## src/rtl/adder_arb_pkg.sv

```systemverilog
// Shared defaults, ID width derivation and reset values for the adder_arb sequencer.
package adder_arb_pkg;

  localparam int WIDTH_DEF   = 32;
  localparam int NUM_REQ_DEF = 4;

  localparam int   PTR_RST       = 0;
  localparam int   RSP_ID_RST    = 0;
  localparam int   RSP_SUM_RST   = 0;
  localparam logic RSP_VALID_RST = 1'b0;
  localparam logic RSP_CARRY_RST = 1'b0;

  function automatic int calc_id_w(input int n);
    return (n <= 1) ? 1 : $clog2(n);
  endfunction

endpackage

```

## src/rtl/adder_arb_rr_pick.sv

```systemverilog
// Combinational round-robin picker: first set request at or above ptr, wrapping to bit 0.
module rr_pick #(
  parameter int NUM_REQ = 4,
  parameter int ID_W    = 2
) (
  input  logic [NUM_REQ-1:0] req,
  input  logic [ID_W-1:0]    ptr,
  output logic [NUM_REQ-1:0] gnt,
  output logic [ID_W-1:0]    idx,
  output logic               any
);

  logic [NUM_REQ-1:0] upper;
  logic [NUM_REQ-1:0] sel;

  // Requests at or above ptr win first; otherwise fall back to the lowest set bit overall.
  always_comb begin
    upper = '0;
    for (int i = 0; i < NUM_REQ; i++) begin
      upper[i] = (i >= int'(ptr));
    end
    sel = (|(req & upper)) ? (req & upper) : req;
  end

  always_comb begin
    gnt = '0;
    idx = '0;
    any = 1'b0;
    for (int i = 0; i < NUM_REQ; i++) begin
      if (!any && sel[i]) begin
        any    = 1'b1;
        gnt[i] = 1'b1;
        idx    = ID_W'(i);
      end
    end
  end

endmodule

```

## src/rtl/adder_arb.sv

```systemverilog
// Round-robin sequencer sharing one WIDTH-bit adder among NUM_REQ requesters.
// Define ADDER_ARB_CARRY_EN to add the registered rsp_carry output.
module adder_arb
  import adder_arb_pkg::*;
#(
  parameter int NUM_REQ = NUM_REQ_DEF,
  parameter int WIDTH   = WIDTH_DEF,
  parameter int ID_W    = calc_id_w(NUM_REQ)
) (
  input  logic                     clk,
  input  logic                     clear,
  input  logic [NUM_REQ-1:0]       req_valid,
  input  logic [NUM_REQ*WIDTH-1:0] req_a,
  input  logic [NUM_REQ*WIDTH-1:0] req_b,
  output logic [NUM_REQ-1:0]       req_ready,
  output logic                     rsp_valid,
  input  logic                     rsp_ready,
  output logic [ID_W-1:0]          rsp_id,
  output logic [WIDTH-1:0]         rsp_sum
`ifdef ADDER_ARB_CARRY_EN
  ,
  output logic                     rsp_carry
`endif
);

  logic               vld_p1;
  logic [ID_W-1:0]    id_p1;
  logic [WIDTH-1:0]   sum_p1;
  logic [ID_W-1:0]    ptr_p1;

  logic               free_p0;
  logic [NUM_REQ-1:0] req_p0;
  logic [NUM_REQ-1:0] gnt_p0;
  logic [ID_W-1:0]    idx_p0;
  logic               any_p0;
  logic [WIDTH-1:0]   a_p0;
  logic [WIDTH-1:0]   b_p0;
  logic [WIDTH-1:0]   sum_p0;
  logic [ID_W-1:0]    ptr_nxt_p0;

  // Stage p0: arbitration, operand mux and add.
  assign free_p0 = !vld_p1 || rsp_ready;
  assign req_p0  = (free_p0 && !clear) ? req_valid : '0;

  rr_pick #(
    .NUM_REQ (NUM_REQ),
    .ID_W    (ID_W)
  ) u_pick (
    .req (req_p0),
    .ptr (ptr_p1),
    .gnt (gnt_p0),
    .idx (idx_p0),
    .any (any_p0)
  );

  assign req_ready = gnt_p0;

  always_comb begin
    a_p0 = '0;
    b_p0 = '0;
    for (int i = 0; i < NUM_REQ; i++) begin
      if (gnt_p0[i]) begin
        a_p0 = req_a[i*WIDTH +: WIDTH];
        b_p0 = req_b[i*WIDTH +: WIDTH];
      end
    end
  end

`ifdef ADDER_ARB_CARRY_EN
  logic [WIDTH:0] full_p0;
  logic           carry_p0;
  logic           carry_p1;
  assign full_p0  = {1'b0, a_p0} + {1'b0, b_p0};
  assign sum_p0   = full_p0[WIDTH-1:0];
  assign carry_p0 = full_p0[WIDTH];
`else
  assign sum_p0 = a_p0 + b_p0;
`endif

  assign ptr_nxt_p0 = (idx_p0 == ID_W'(NUM_REQ - 1)) ? '0 : idx_p0 + ID_W'(1);

  // Stage p1: result register and priority pointer.
  always_ff @(posedge clk) begin
    if (clear) begin
      vld_p1 <= RSP_VALID_RST;
      id_p1  <= ID_W'(RSP_ID_RST);
      sum_p1 <= WIDTH'(RSP_SUM_RST);
      ptr_p1 <= ID_W'(PTR_RST);
`ifdef ADDER_ARB_CARRY_EN
      carry_p1 <= RSP_CARRY_RST;
`endif
    end else if (any_p0) begin
      vld_p1 <= 1'b1;
      id_p1  <= idx_p0;
      sum_p1 <= sum_p0;
      ptr_p1 <= ptr_nxt_p0;
`ifdef ADDER_ARB_CARRY_EN
      carry_p1 <= carry_p0;
`endif
    end else if (rsp_ready) begin
      vld_p1 <= 1'b0;
    end
  end

  assign rsp_valid = vld_p1;
  assign rsp_id    = id_p1;
  assign rsp_sum   = sum_p1;
`ifdef ADDER_ARB_CARRY_EN
  assign rsp_carry = carry_p1;
`endif

endmodule

```

## config.mk

```make
export PLATFORM = asap7
export DESIGN_NAME = adder_arb
export DESIGN_NICKNAME = d
export VERILOG_FILES = /design/src/rtl/adder_arb_pkg.sv /design/src/rtl/adder_arb_rr_pick.sv /design/src/rtl/adder_arb.sv
export SDC_FILE = /design/constraint.sdc
export NUM_CORES = 1
export LEC_CHECK = 0
export ABC_AREA = 1
export ABC_CLOCK_PERIOD_IN_PS = 620
export BUFFER_PORTS_ARGS = -buffer_cell BUFx2_ASAP7_75t_R
export CAP_MARGIN = 10
export CORE_MARGIN = 2.5
export CORE_UTILIZATION = 35
export CORNER = BC
export DETAILED_ROUTE_END_ITERATION = 8
export SETUP_SLACK_MARGIN = 40.0
export SLEW_MARGIN = 20
export SYNTH_ARGS = -nofsm -noshare
export SYNTH_HDL_FRONTEND = slang
export SYNTH_SLANG_ARGS = --single-unit
```

## constraint.sdc

```tcl
# times in ps, capacitances in fF
create_clock -name clk -period 620 [get_ports clk]
set_input_delay 62 -clock clk [delete_from_list [all_inputs] [get_ports clk]]
set_output_delay 62 -clock clk [all_outputs]
set_load 1 [all_outputs]
```

Word-level counts from Yosys, hierarchy flattened
Cells that the tools add are included. W data, S select, Z words.

Logic and storage cells: 46. Flip-flop bits (word level): 37. Output and inout bits: 39. Input port bits: 263.

Equal/unequal tests: 1. Bitwise operators: 1. $add $sub $neg: 2. Reductions and logical operators: 12. Mux-type cells: 23. Magnitude comparators: 3.

Operator list (count): $mux W32 (8); $add A32 B32 Y32 (1); $mux W1 (10); $mux W4 (2); $mux W2 (3); $logic_not A1 Y1 (5); $and A4 B4 Y4 (1); $ge A1 B2 Y1 const A (2); $logic_and A1 B1 Y1 (4); $reduce_or A4 Y1 (1); $add A2 B1 Y2 const B (1); $eq A2 B2 Y1 const B (1); $ge A2 B2 Y1 const A (1); $reduce_bool A2 Y1 (1); $logic_or A1 B1 Y1 (1).

Longest topological paths before layout
Gate-level depths: netlist of run 1.

Depth after elaboration: 19. Mapped depth: 22.

Modules after synthesis
A second synthesis of run 1 with hierarchy kept.

Cell total of the unflattened synthesis: 1222. Area, all modules: 126.919 um^2.

By module, submodules not included: adder_arb (area each 124.397 um^2, seq. area each 10.789 um^2, cells each 1194, instances 1); rr_pick (area each 2.522 um^2, seq. area each 0.000 um^2, cells each 28, instances 1).

Worst setup path after synthesis of run 1
Ideal clock, no wire load.

Path type: in2reg. From: input clear. To: register sum_p1[12], in the netlist rsp_sum[12]. Data required time: 604.9 ps. Arrival: 414.5 ps. Slack: 190.5 ps. Cell stages on the path: 20. Path through: BUFx3 -> AOI21x1 -> NAND3x2 -> AOI21x1 -> NOR2x1 -> NOR2x2 -> BUFx12f -> BUFx3 -> NAND3x1 -> NAND2x1 -> NOR2x1 -> NOR2x2 -> FAx1 -> AOI21x1 -> NAND2x1 -> NAND2x1 -> NAND3x1 -> NAND2x1 -> XOR2x2 -> OA21x2.

Longest elaborated chain between the ends: 18.

Ends and longest elaborated chain: from (decl) (RTL line adder_arb.sv:11) `input logic clear,`; $logic_not A1 Y1 (RTL line adder_arb.sv:43) `assign req_p0 = (free_p0 && !clear) ? req_valid : '0;`; $logic_and A1 B1 Y1 (RTL line adder_arb.sv:43); $mux W4 (RTL line adder_arb.sv:43); $and A4 B4 Y4 (RTL line adder_arb_rr_pick.sv:22) `sel = (|(req & upper)) ? (req & upper) : req;`; $reduce_or A4 Y1 (RTL line adder_arb_rr_pick.sv:22); $mux W4 (RTL line adder_arb_rr_pick.sv:22); $mux W1 (RTL line adder_arb_rr_pick.sv:30) `if (!any && sel[i]) begin`; $logic_not A1 Y1 (RTL line adder_arb_rr_pick.sv:30); [... 2 more ...]; $logic_not A1 Y1 (RTL line adder_arb_rr_pick.sv:30); $logic_and A1 B1 Y1 (RTL line adder_arb_rr_pick.sv:30); $mux W1 (RTL line adder_arb_rr_pick.sv:30); $logic_not A1 Y1 (RTL line adder_arb_rr_pick.sv:30); $logic_and A1 B1 Y1 (RTL line adder_arb_rr_pick.sv:30); $mux W1 (RTL line adder_arb_rr_pick.sv:30); $mux W32 (RTL line adder_arb.sv:62) `if (gnt_p0[i]) begin`; $add A32 B32 Y32 (RTL line adder_arb.sv:77) `assign sum_p0 = a_p0 + b_p0;`; to (signal assigned) (RTL line adder_arb.sv:87) `sum_p1 <= WIDTH'(RSP_SUM_RST);`; to (signal assigned) (RTL line adder_arb.sv:95) `sum_p1 <= sum_p0;`; to (decl) (RTL line adder_arb.sv:28) `logic [WIDTH-1:0] sum_p1;`.

Parallel ways exist; a longest one is shown, timed or not. A chain may end at the register's enable or synchronous reset.

Final worst setup path of run 1
From: register ptr_p1[1]. To: register sum_p1[25], in the netlist rsp_sum[25].

Longest elaborated chain between the ends: 16.

Ends and longest elaborated chain: from (decl) (RTL line adder_arb.sv:29) `logic [ID_W-1:0] ptr_p1;`; from (signal assigned) (RTL line adder_arb.sv:88) `ptr_p1 <= ID_W'(PTR_RST);`; from (signal assigned) (RTL line adder_arb.sv:96) `ptr_p1 <= ptr_nxt_p0;`; $ge A1 B2 Y1 or $ge A2 B2 Y1 (tied branches) (RTL line adder_arb_rr_pick.sv:20) `upper[i] = (i >= int'(ptr));`; $and A4 B4 Y4 * (RTL line adder_arb_rr_pick.sv:22); $reduce_or A4 Y1 (RTL line adder_arb_rr_pick.sv:22); $mux W4 * (RTL line adder_arb_rr_pick.sv:22); $mux W1 (RTL line adder_arb_rr_pick.sv:30); $logic_not A1 Y1 (RTL line adder_arb_rr_pick.sv:30); $logic_and A1 B1 Y1 (RTL line adder_arb_rr_pick.sv:30); $mux W1 (RTL line adder_arb_rr_pick.sv:30); $logic_not A1 Y1 (RTL line adder_arb_rr_pick.sv:30); $logic_and A1 B1 Y1 (RTL line adder_arb_rr_pick.sv:30); $mux W1 (RTL line adder_arb_rr_pick.sv:30); $logic_not A1 Y1 (RTL line adder_arb_rr_pick.sv:30); $logic_and A1 B1 Y1 (RTL line adder_arb_rr_pick.sv:30); $mux W1 (RTL line adder_arb_rr_pick.sv:30); $mux W32 (RTL line adder_arb.sv:62); $add A32 B32 Y32 (RTL line adder_arb.sv:77).

Mark *: on every way between the ends. The rest lies on a longest branch, timed or not.

==> results of run 1 <==
==> power breakdown <==
| group | internal, W | switching, W |
|---|---|---|
| Clock | 0.0000447 | 0.0000350 |
| Sequential | 0.000130 | 0.0000118 |
| Combinational | 0.000261 | 0.000375 |
| Total | 0.000436 | 0.000422 |
==> final timing paths <==
path / depth (start not counted) / slack (ps) / endpoint / from
max: 18 / 105 / rsp_sum[25]$_SDFFE_PP0P_ / ptr_p1[1]$_SDFFE_PP0P_
min: 2 / 44 / rsp_id[0]$_SDFFE_PP0P_ / clear
max reg2reg: 18 / 105 / rsp_sum[25]$_SDFFE_PP0P_ / ptr_p1[1]$_SDFFE_PP0P_
min reg2reg: 2 / 45 / rsp_sum[31]$_SDFFE_PP0P_ / rsp_sum[31]$_SDFFE_PP0P_
==> layer usage <==
metal / vias up / GRT usage [%] / routed length (um)
M7: - / 0 / 0
M6: 6 / 0 / 0
M5: 12 / 5.66 / 460
M4: 235 / 5.34 / 539
M3: 618 / 14.8 / 1630
M2: 5129 / 16.3 / 1320
M1: 4099 / - / -
==> cell usage after synthesis (10+ instances only) <==
cell	instances	share of area (%)
INVx1	185	6.8
NOR2x2	16	2.0
DFFHQNx1	37	9.0
XNOR2x2	20	2.7
NAND2x1	148	11
AO21x1	26	1.9
OAI21x1	65	6.4
XOR2x2	41	5.5
NOR2x1	202	15
AND2x2	16	1.2
OA21x2	10	0.86
AOI21x1	177	17
BUFx2	19	1.2
AND3x1	36	2.6
NAND3x1	61	8.2
==> stage by stage <==
| stage | cell area, um^2 | utilization, % | hold slack [ps] | power, W |
|---|---|---|---|---|
| finish | 142 | 42.5 | 43.8 | 0.000858 |
| global route | 142 | 42.5 | 44.2 | 0.000896 |
| CTS | 142 | 42.5 | 45.6 | 0.000863 |
| detailed placement | 141 | 42.2 | 45.3 | 0.000786 |
| global placement | 141 | 42.2 | 45.4 | 0.000783 |
| floorplan | 119 | - | 44.1 | 0.000675 |
==> state kept, by name (all words and copies together), names as in the netlist <==
name,cells
rsp_sum,32
ptr_p1,2
rsp_id,2
rsp_valid,1
==> cell type report <==
class,instances,area (um^2),share of cell area [%]
repair buffers,314,23.4,16.5
clock buffers,7,1.06,0.751
inverters,192,8.50,6.00
well taps,134,3.91,2.76
multi-input cells,853,94.1,66.4
flip-flops and latches,37,10.8,7.61
==> logic make-up (layout without fill, tap and decap cells) <==
group                      count (synthesis)  after routing  share of synthesized area (%)
and+or+nand+nor                          500            500                           42.2
xor gates and xnor gates                  64             64                           8.64
DFF                                       37             37                           9.04
AOI/OAI and AO/OA                        288            288                           27.8
adders and majority gates                  1              1                          0.171
buffers and inverters                    240            513                           12.2
==> metrics.yaml, run 1 <==
setup_path:
  path_class: "flip-flop to flip-flop"
  required_ps: 655
  max_stage_delay_ps: 62
  start_kind: "flip-flop"
  path_buf_inv: 2
  worstPathMaxFanout: 64
  cp_slowest_cell: "DFFHQNx1"
  worstPathCellList: "NAND2x2 -> INVx2 -> NAND3x2 -> AOI21x1 -> NOR2x1 -> NOR2x2 -> BUFx6f -> NAND3x1 -> NAND2x1 -> NOR2x1 -> XOR2x2 -> NAND2x1 -> NOR2x1 -> NAND2x1 -> NOR2x1 -> AOI21x1 -> AOI21x1 -> AOI21x1"
  critPathCaptureType: "flip-flop"
  cp.arrival_ps: 550
  critPathTopFamily: "simple AND/OR/NAND/NOR gates"
sta:
  period_minus_slack_ps: 515
  tns_ps: 0
  clock.fmax_mhz: 1940
  clock_skew_ps: 2.63
  grt_setup_unrepaired: "no"
  hold_violations: 0
  setup_viol: 0
  slew_headroom_pct: 37.9
  tightestPinTransition_ps: 199
  finalWorstSetupSlack_ps: 105
  finalCritPeriodShare_pct: 83.0
  drv_slew: 0
detailed_routing:
  wl_per_cell_um: 2.58
  dr.pass1.iters: 4
  num_vias: 10100
  drc_errors: 0
  first_iter_violations: 63
  ant_nets: 0
  via_per_inst: 6.57
  wl_mm: 3.96
logic_synthesis:
  async_reset_ff_share_pct: 0
  ys.flop_type: "DFFHQNx1"
  ys_warn_count: 1
  ys_types: 33
  synthCells: 1130
  ys_ff_latch: 37
  syn_avg_cell_area_um2: 0.106
  synth-seq-area-share_pct: 9.04
  synth_area_um2: 119
  synth_fp_nets: 1394
global_route:
  grtUsageTotal_pct: 8.47
  grt_max_degree: 65
  grt_pass1_wl_mm: 5.76
  overflow: 0
  grt_pass1_vias: 9791
cts:
  cts_root_buf: "BUFx4"
  post_cts_resize_count: 0
  cts.sinks: 37
  ctsHtreeMaxLevel: 2
  post-cts-setup-buffer-count: 0
  cts.reportedPaths.clkPinSlew_ps: 19
  clk_latency_ps: 44
  clockBufferDepth: 2
  cts-buffers-inserted: 5
  cts_hold_buf: 0
  cts_tree: "done"
power_and_ir_drop:
  powerDensity_nw_per_um2: 6050
  ir_drop_mv: 1.80
  p_leak_nw: 88.8
placed_design:
  dp_slack_ps: 78.7
  port_buffers: 301
  dp.cells: 1530
  hpwlAfterDp_mm: 3.56
  routabilityCongestion: 0.584
layout:
  final_common_cell: "BUFx2"
  final_nets: 1667
  area_growth_pct: 18.7
  antenna_cells: 0
  final_cells: 1537
  final_cell_mix: "301 x BUFx2, 202 x NOR2x1, 185 x INVx1"
  fillers: 1859
  drive_above_1_share_pct: 32.1
run_status:
  status: "completed"
job:
  drv_cap: 0
floorplanning:
  num_rows: 67
  die_height_um: 23.5
  fp.dieW_um: 23.5
  core-area_um2: 333
  die_area_um2: 551
  design.portCount: 302
  initial_core_util_pct: 35.8
worst_hold_path:
  worstHoldPathType: "input pin to flip-flop"
Note: power is estimated with default switching activity, not from simulation.
==> inputs of run 2 (changes only) <==
--- a/config.mk
+++ b/config.mk
@@ -6,7 +6,7 @@
 export NUM_CORES = 1
 export LEC_CHECK = 0
 export ABC_AREA = 1
-export ABC_CLOCK_PERIOD_IN_PS = 620
+export ABC_CLOCK_PERIOD_IN_PS = 525
 export BUFFER_PORTS_ARGS = -buffer_cell BUFx2_ASAP7_75t_R
 export CAP_MARGIN = 10
 export CORE_MARGIN = 2.5
==> constraint.sdc (replaced) <==
# times in ps, capacitances in fF
create_clock -name clk -period 525 [get_ports clk]
set_input_delay 52.5 -clock clk [delete_from_list [all_inputs] [get_ports clk]]
set_output_delay 52.5 -clock clk [all_outputs]
set_load 1 [all_outputs]
==> metrics.yaml, run 2 (synthesis results as in run 1) <==
floorplanning:
  design.portCount: 302
  num_rows: 67
  fp.dieW_um: 23.5
  core-area_um2: 333
  initial_core_util_pct: 35.8
  die_area_um2: 551
  die_height_um: 23.5
sta:
  grt_setup_unrepaired: "no"
  period_minus_slack_ps: 485
  clock_skew_ps: 3.38
  clock.fmax_mhz: 2060
  tightestPinTransition_ps: 183
  slew_headroom_pct: 42.8
  drv_slew: 0
  finalCritPeriodShare_pct: 92.3
  hold_violations: 0
  setup_viol: 0
  hold_slack_ps: 42.0
  tns_ps: 0
cts:
  post-cts-setup-buffer-count: 0
  post_cts_resize_count: 0
  cts-buffers-inserted: 5
  clockBufferDepth: 2
  cts.sinks: 37
  cts_hold_buf: 0
  cts_tree: "done"
  cts_root_buf: "BUFx4"
  ctsHtreeMaxLevel: 2
  clk_latency_ps: 44
  cts.reportedPaths.clkPinSlew_ps: 19
setup_path:
  worstPathMaxFanout: 51
  required_ps: 560
  cp_slowest_cell: "DFFHQNx1"
  start_kind: "flip-flop"
  max_stage_delay_ps: 45
  critPathCaptureType: "flip-flop"
  r2r-start: "rsp_valid$_SDFFE_PP0P_"
  ff2ff_path_depth: 17
  crit_top_cell: "OAI21x1"
  worstPathCellList: "OAI21x1 -> NOR2x2 -> AOI21x1 -> AO31x2 -> NOR2x2 -> BUFx6f -> NAND3x1 -> NAND2x1 -> NOR2x1 -> XOR2x2 -> NAND2x1 -> OAI21x1 -> AOI21x1 -> OAI21x1 -> AND2x2 -> OAI21x1 -> AOI21x1"
  r2r_slack_ps: 40
  path_class: "flip-flop to flip-flop"
  cp.arrival_ps: 520
  critPathTopFamily: "compound AO/OA/AOI/OAI gates"
  path_buf_inv: 1
  rr_endpoint: "rsp_sum[27]$_SDFFE_PP0P_"
detailed_routing:
  drc_errors: 0
  dr.pass1.iters: 4
  via_per_inst: 6.61
  wl_per_cell_um: 2.51
  first_iter_violations: 98
  ant_nets: 0
  wl_mm: 3.90
  num_vias: 10300
global_route:
  overflow: 0
  grtUsageTotal_pct: 8.37
  grt_max_degree: 52
  gr-usage-m2_pct: 15.5
  grt_pass1_wl_mm: 5.68
  use_m4_pct: 5.57
  busiest_layer: "M2"
  use_m3_pct: 14.2
  grt_pass1_vias: 9910
layout:
  largest_reg_flops: 32
  antenna_cells: 0
  final_cell_mix: "302 x BUFx2, 202 x NOR2x1, 185 x INVx1"
  final_nets: 1682
  drive_above_1_share_pct: 32.8
  finalCoreUtilization_pct: 42.9
  final_common_cell: "BUFx2"
  area_growth_pct: 19.7
worst_hold_path:
  whs_path_depth: 3
  holdPathEnd: "rsp_id[0]$_SDFFE_PP0P_"
  min-delay-start: "clear"
  worstHoldPathType: "input pin to flip-flop"
placed_design:
  hpwlAfterDp_mm: 3.56
  routabilityCongestion: 0.581
  port_buffers: 301
run_status:
  status: "completed"
job:
  drv_cap: 0
power_and_ir_drop:
  ir_drop_mv: 1.70
  powerDensity_nw_per_um2: 7070
  p_leak_nw: 89.9
run 2: cell count changes in the layout (fill, tap and decap cells not counted), sizes merged:
cell  delta
BUF     +16
run 2: worst min-delay path, stage by stage:
cell and delay, ps:
BUFx2 13, BUFx3 22, AOI21x1 9
run 2: area by class of cell:
type                    instances  area (um^2)
clock buffers                   8         1.05
multi-input cells             853         94.1
repair buffers                329         24.6
fillers                      1920          190
inverters                     192         8.50
flip-flops and latches         37         10.8
well taps                     134         3.91
run 2: metrics by stage:
step                      cell area [um^2]  total power, W  instances  setup WS (ps)
final                                  143         0.00101       1553           40.2
after CTS                              143         0.00102       1549           48.4
after detailed placement               142        0.000928       1541           28.2
after floorplan                        119        0.000797       1130            105
after global placement                 142        0.000924       1541           34.4
after global routing                   143         0.00105       1553           41.5
run 2: metal layers:
| layer | part of all wire, % | wire (um) | up-vias |
|---|---|---|---|
| M1 | - | - | 4130 |
| M2 | 33 | 1270 | 5287 |
| M3 | 40 | 1560 | 598 |
| M4 | 14 | 540 | 237 |
| M5 | 14 | 529 | 10 |
| M6 | 0 | 0 | 4 |
| M7 | 0 | 0 | - |
run 2: how the worst max path moves through the flow:
| stage | start | slack [ps] | end | depth (start not counted) |
|---|---|---|---|---|
| 2_1_floorplan | clear | 105 | rsp_sum[12]$_SDFFE_PP0P_ | 20 |
| 3_3_place_gp | rsp_ready | 34 | rsp_sum[12]$_SDFFE_PP0P_ | 19 |
| 3_5_place_dp | rsp_ready | 28 | rsp_sum[12]$_SDFFE_PP0P_ | 19 |
| 4_1_cts | rsp_valid$_SDFFE_PP0P_ | 48 | rsp_sum[12]$_SDFFE_PP0P_ | 18 |
| 5_1_grt | rsp_valid$_SDFFE_PP0P_ | 41 | rsp_sum[31]$_SDFFE_PP0P_ | 17 |
| 6_report | rsp_valid$_SDFFE_PP0P_ | 40 | rsp_sum[27]$_SDFFE_PP0P_ | 17 |
run 2: power by group:
group          internal (W)  switching, W   total, W
Clock             0.0000508     0.0000393  0.0000901
Sequential         0.000153     0.0000136   0.000167
Combinational      0.000311      0.000443   0.000754
Total              0.000515      0.000496    0.00101
==> inputs of run 3 (changes only) <==
--- a/config.mk
+++ b/config.mk
@@ -7,14 +7,17 @@
 export LEC_CHECK = 0
 export ABC_AREA = 1
 export ABC_CLOCK_PERIOD_IN_PS = 525
-export BUFFER_PORTS_ARGS = -buffer_cell BUFx2_ASAP7_75t_R
 export CAP_MARGIN = 10
 export CORE_MARGIN = 2.5
 export CORE_UTILIZATION = 35
 export CORNER = BC
+export CTS_BUF_LIST = BUFx8_ASAP7_75t_R
 export DETAILED_ROUTE_END_ITERATION = 8
+export DONT_BUFFER_PORTS = 1
 export SETUP_SLACK_MARGIN = 40.0
 export SLEW_MARGIN = 20
 export SYNTH_ARGS = -nofsm -noshare
 export SYNTH_HDL_FRONTEND = slang
+export SYNTH_HIERARCHICAL = 1
+export SYNTH_MINIMUM_KEEP_SIZE = 0
 export SYNTH_SLANG_ARGS = --single-unit
==> metrics.yaml, run 3 <==
run_status:
  status: "completed"
sta:
  period_minus_slack_ps: 465
  setup_viol: 0
  tightestPinTransition_ps: 148
  slew_headroom_pct: 53.8
  finalCritPeriodShare_pct: 88.5
  grt_setup_unrepaired: "no"
  tns_ps: 0
  hold_violations: 0
  clock.fmax_mhz: 2150
  finalWorstSetupSlack_ps: 60.4
  drv_slew: 0
  clock_skew_ps: 1.42
  hold_slack_ps: 21.6
logic_synthesis:
  synth_area_um2: 127
  synth_largest_area_cell: "AOI21x1"
  ys_types: 29
  syn_avg_cell_area_um2: 0.104
  synth-seq-area-share_pct: 8.50
  ys.flop_type: "DFFHQNx1"
  synth_most_common_cell: "NAND2x1"
  netlist_top_cells_area: "AOI21x1 21%, NAND2x1 17%, OAI21x1 13%"
  ys_top_cells_by_count: "245 x NAND2x1, 226 x AOI21x1, 155 x NOR2x1"
  ys_warn_count: 33
  async_reset_ff_share_pct: 0
  synth_fp_nets: 1486
  synthCells: 1222
  ys_ff_latch: 37
  synth_top_area_share_pct: 20.8
layout:
  final_cells: 1334
  largest_reg_flops: 32
  final_cell_mix: "245 x NAND2x1, 226 x AOI21x1, 153 x NOR2x1"
  final_nets: 1459
  seqCellArea_um2: 10.8
  final_common_cell: "NAND2x1"
  fillers: 1804
  drive_above_1_share_pct: 17.4
  multi_input_area_um2: 103
  area_growth_pct: 1.24
  antenna_cells: 0
cts:
  post_cts_resize_count: 0
  ctsHtreeMaxLevel: 2
  cts_root_buf: "BUFx8"
  cts-buffers-inserted: 5
  cts_hold_buf: 0
  cts.sinks: 37
  clockBufferDepth: 2
  post-cts-setup-buffer-count: 0
  cts.reportedPaths.clkPinSlew_ps: 12
  cts_tree: "done"
  clk_latency_ps: 36
worst_hold_path:
  worstHoldPathType: "input pin to flip-flop"
  min-delay-start: "clear"
  holdPathEnd: "rsp_sum[20]$_SDFFE_PP0P_"
  whs_path_depth: 2
detailed_routing:
  first_iter_violations: 181
  wl_mm: 3.96
  via_per_inst: 7.39
  num_vias: 9860
  dr.pass1.iters: 3
  ant_nets: 0
  wl_per_cell_um: 2.97
  drc_errors: 0
floorplanning:
  die_area_um2: 578
  core-area_um2: 353
  fp.dieW_um: 24.0
  num_rows: 69
  initial_core_util_pct: 35.9
  design.portCount: 302
  die_height_um: 24.0
setup_path:
  r2r-start: "rsp_valid$_SDFFE_PP0P_"
  critPathCaptureType: "flip-flop"
  r2r_slack_ps: 60
  ff2ff_path_depth: 20
  cp.arrival_ps: 494
  required_ps: 554
  rr_endpoint: "rsp_sum[26]$_SDFFE_PP0P_"
  start_kind: "flip-flop"
  worstPathMaxFanout: 43
  path_class: "flip-flop to flip-flop"
power_and_ir_drop:
  clkPwrFrac_pct: 7.3
  netSwitchingPower_w: 0.000627
  seqPwrFrac_pct: 14.6
  p_leak_nw: 83.6
  comb_power_share_pct: 78.1
  power.internal_w: 0.000545
  p_sw_share_pct: 53.5
  powerDensity_nw_per_um2: 9130
  ir_drop_mv: 2.20
placed_design:
  routabilityCongestion: 0.582
  dp_slack_ps: 36.2
  port_buffers: 0
  dp.cells: 1326
  hpwlAfterDp_mm: 3.63
global_route:
  grt_max_degree: 44
  grt_pass1_vias: 9332
  grt_pass1_wl_mm: 5.71
  overflow: 0
  grtUsageTotal_pct: 8.05
job:
  drv_cap: 0
## run 3: cell types whose count changed after synthesis, sizes merged, moves of 30 or more
cell   before  now
NAND2     155  252
INV       192  162
OAI21      65  141
NOR2      218  166
OA21       10   46
NAND3      64    5
AOI21     177  226
AND3       36    0
## run 3: final cells by class
| class | count | area share, % |
|---|---|---|
| Multi-Input combinational cell | 963 | 79.8 |
| Tap cell | 138 | 3.13 |
| Inverter | 162 | 5.67 |
| Clock buffer | 5 | 0.681 |
| Clock inverter | 3 | 0.159 |
| Timing Repair Buffer | 26 | 2.18 |
| Sequential cell | 37 | 8.40 |
## run 3: worst max path at each step
| stage | start | end | slack, ps | cells after the start |
|---|---|---|---|---|
| floorplan | clear | rsp_sum[16]$_SDFFE_PP0P_ | 42 | 25 |
| global route | rsp_valid$_SDFFE_PP0P_ | rsp_sum[18]$_SDFFE_PP0P_ | 41 | 21 |
| global placement | clear | rsp_sum[15]$_SDFFE_PP0P_ | 40 | 20 |
| finish | rsp_valid$_SDFFE_PP0P_ | rsp_sum[26]$_SDFFE_PP0P_ | 60 | 20 |
| CTS | rsp_valid$_SDFFE_PP0P_ | rsp_sum[18]$_SDFFE_PP0P_ | 66 | 21 |
| detailed placement | clear | rsp_sum[15]$_SDFFE_PP0P_ | 36 | 20 |
## run 3: through the flow
step	util, %	total power, W	instance area (um^2)
2_1_floorplan	-	0.00101	127
3_3_place_gp	36.1	0.00109	127
3_5_place_dp	36.1	0.00110	127
4_1_cts	36.4	0.00118	128
5_1_grt	36.4	0.00123	128
6_report	36.4	0.00117	128
## run 3: worst max-delay path, stage by stage (launching register included)
cell and delay, ps:
DFFHQNx1 49, OA211x2 31, INVx4 11, OAI21x1 15, NOR2x1 12, AOI21x1 19
NAND2x1 25, NOR2x2 22, BUFx6f 28, AOI21x1 24, AOI21x1 18, XNOR2x2 31
INVx1 17, NAND2x1 20, NOR2x2 13, AND2x2 19, NAND2x1 9, NOR2x1 14
NOR2x1 10, AOI21x1 8, AOI21x1 11
## run 3: cell families (layout without fill, tap and decap cells)
kind of cell / after synthesis / after routing / share of synthesized area (%)
and+or+nand+nor: 455 / 455 / 32.7
DFF: 37 / 37 / 8.50
adders and majority gates: 1 / 1 / 0.161
AOI/OAI and AO/OA: 443 / 443 / 39.7
buffers and inverters: 222 / 196 / 10.8
xor gates and xnor gates: 64 / 64 / 8.16
## run 3: metal layers
layer	routed length, um	global-route usage, %	up-vias
M1	-	-	3836
M2	1340	16.0	5137
M3	1510	12.9	668
M4	712	6.71	203
M5	388	4.65	8
M6	0	0	8
M7	2	0	-
## run 3: power by group through the flow
stage | Sequential (W) | Combinational [W] | Clock [W]
3_3_place_gp | 0.000175 | 0.000918 | 0
5_1_grt | 0.000174 | 0.000964 | 0.0000893
4_1_cts | 0.000172 | 0.000922 | 0.0000862
6_report | 0.000172 | 0.000916 | 0.0000852
2_1_floorplan | 0.000173 | 0.000837 | 0
3_5_place_dp | 0.000176 | 0.000921 | 0
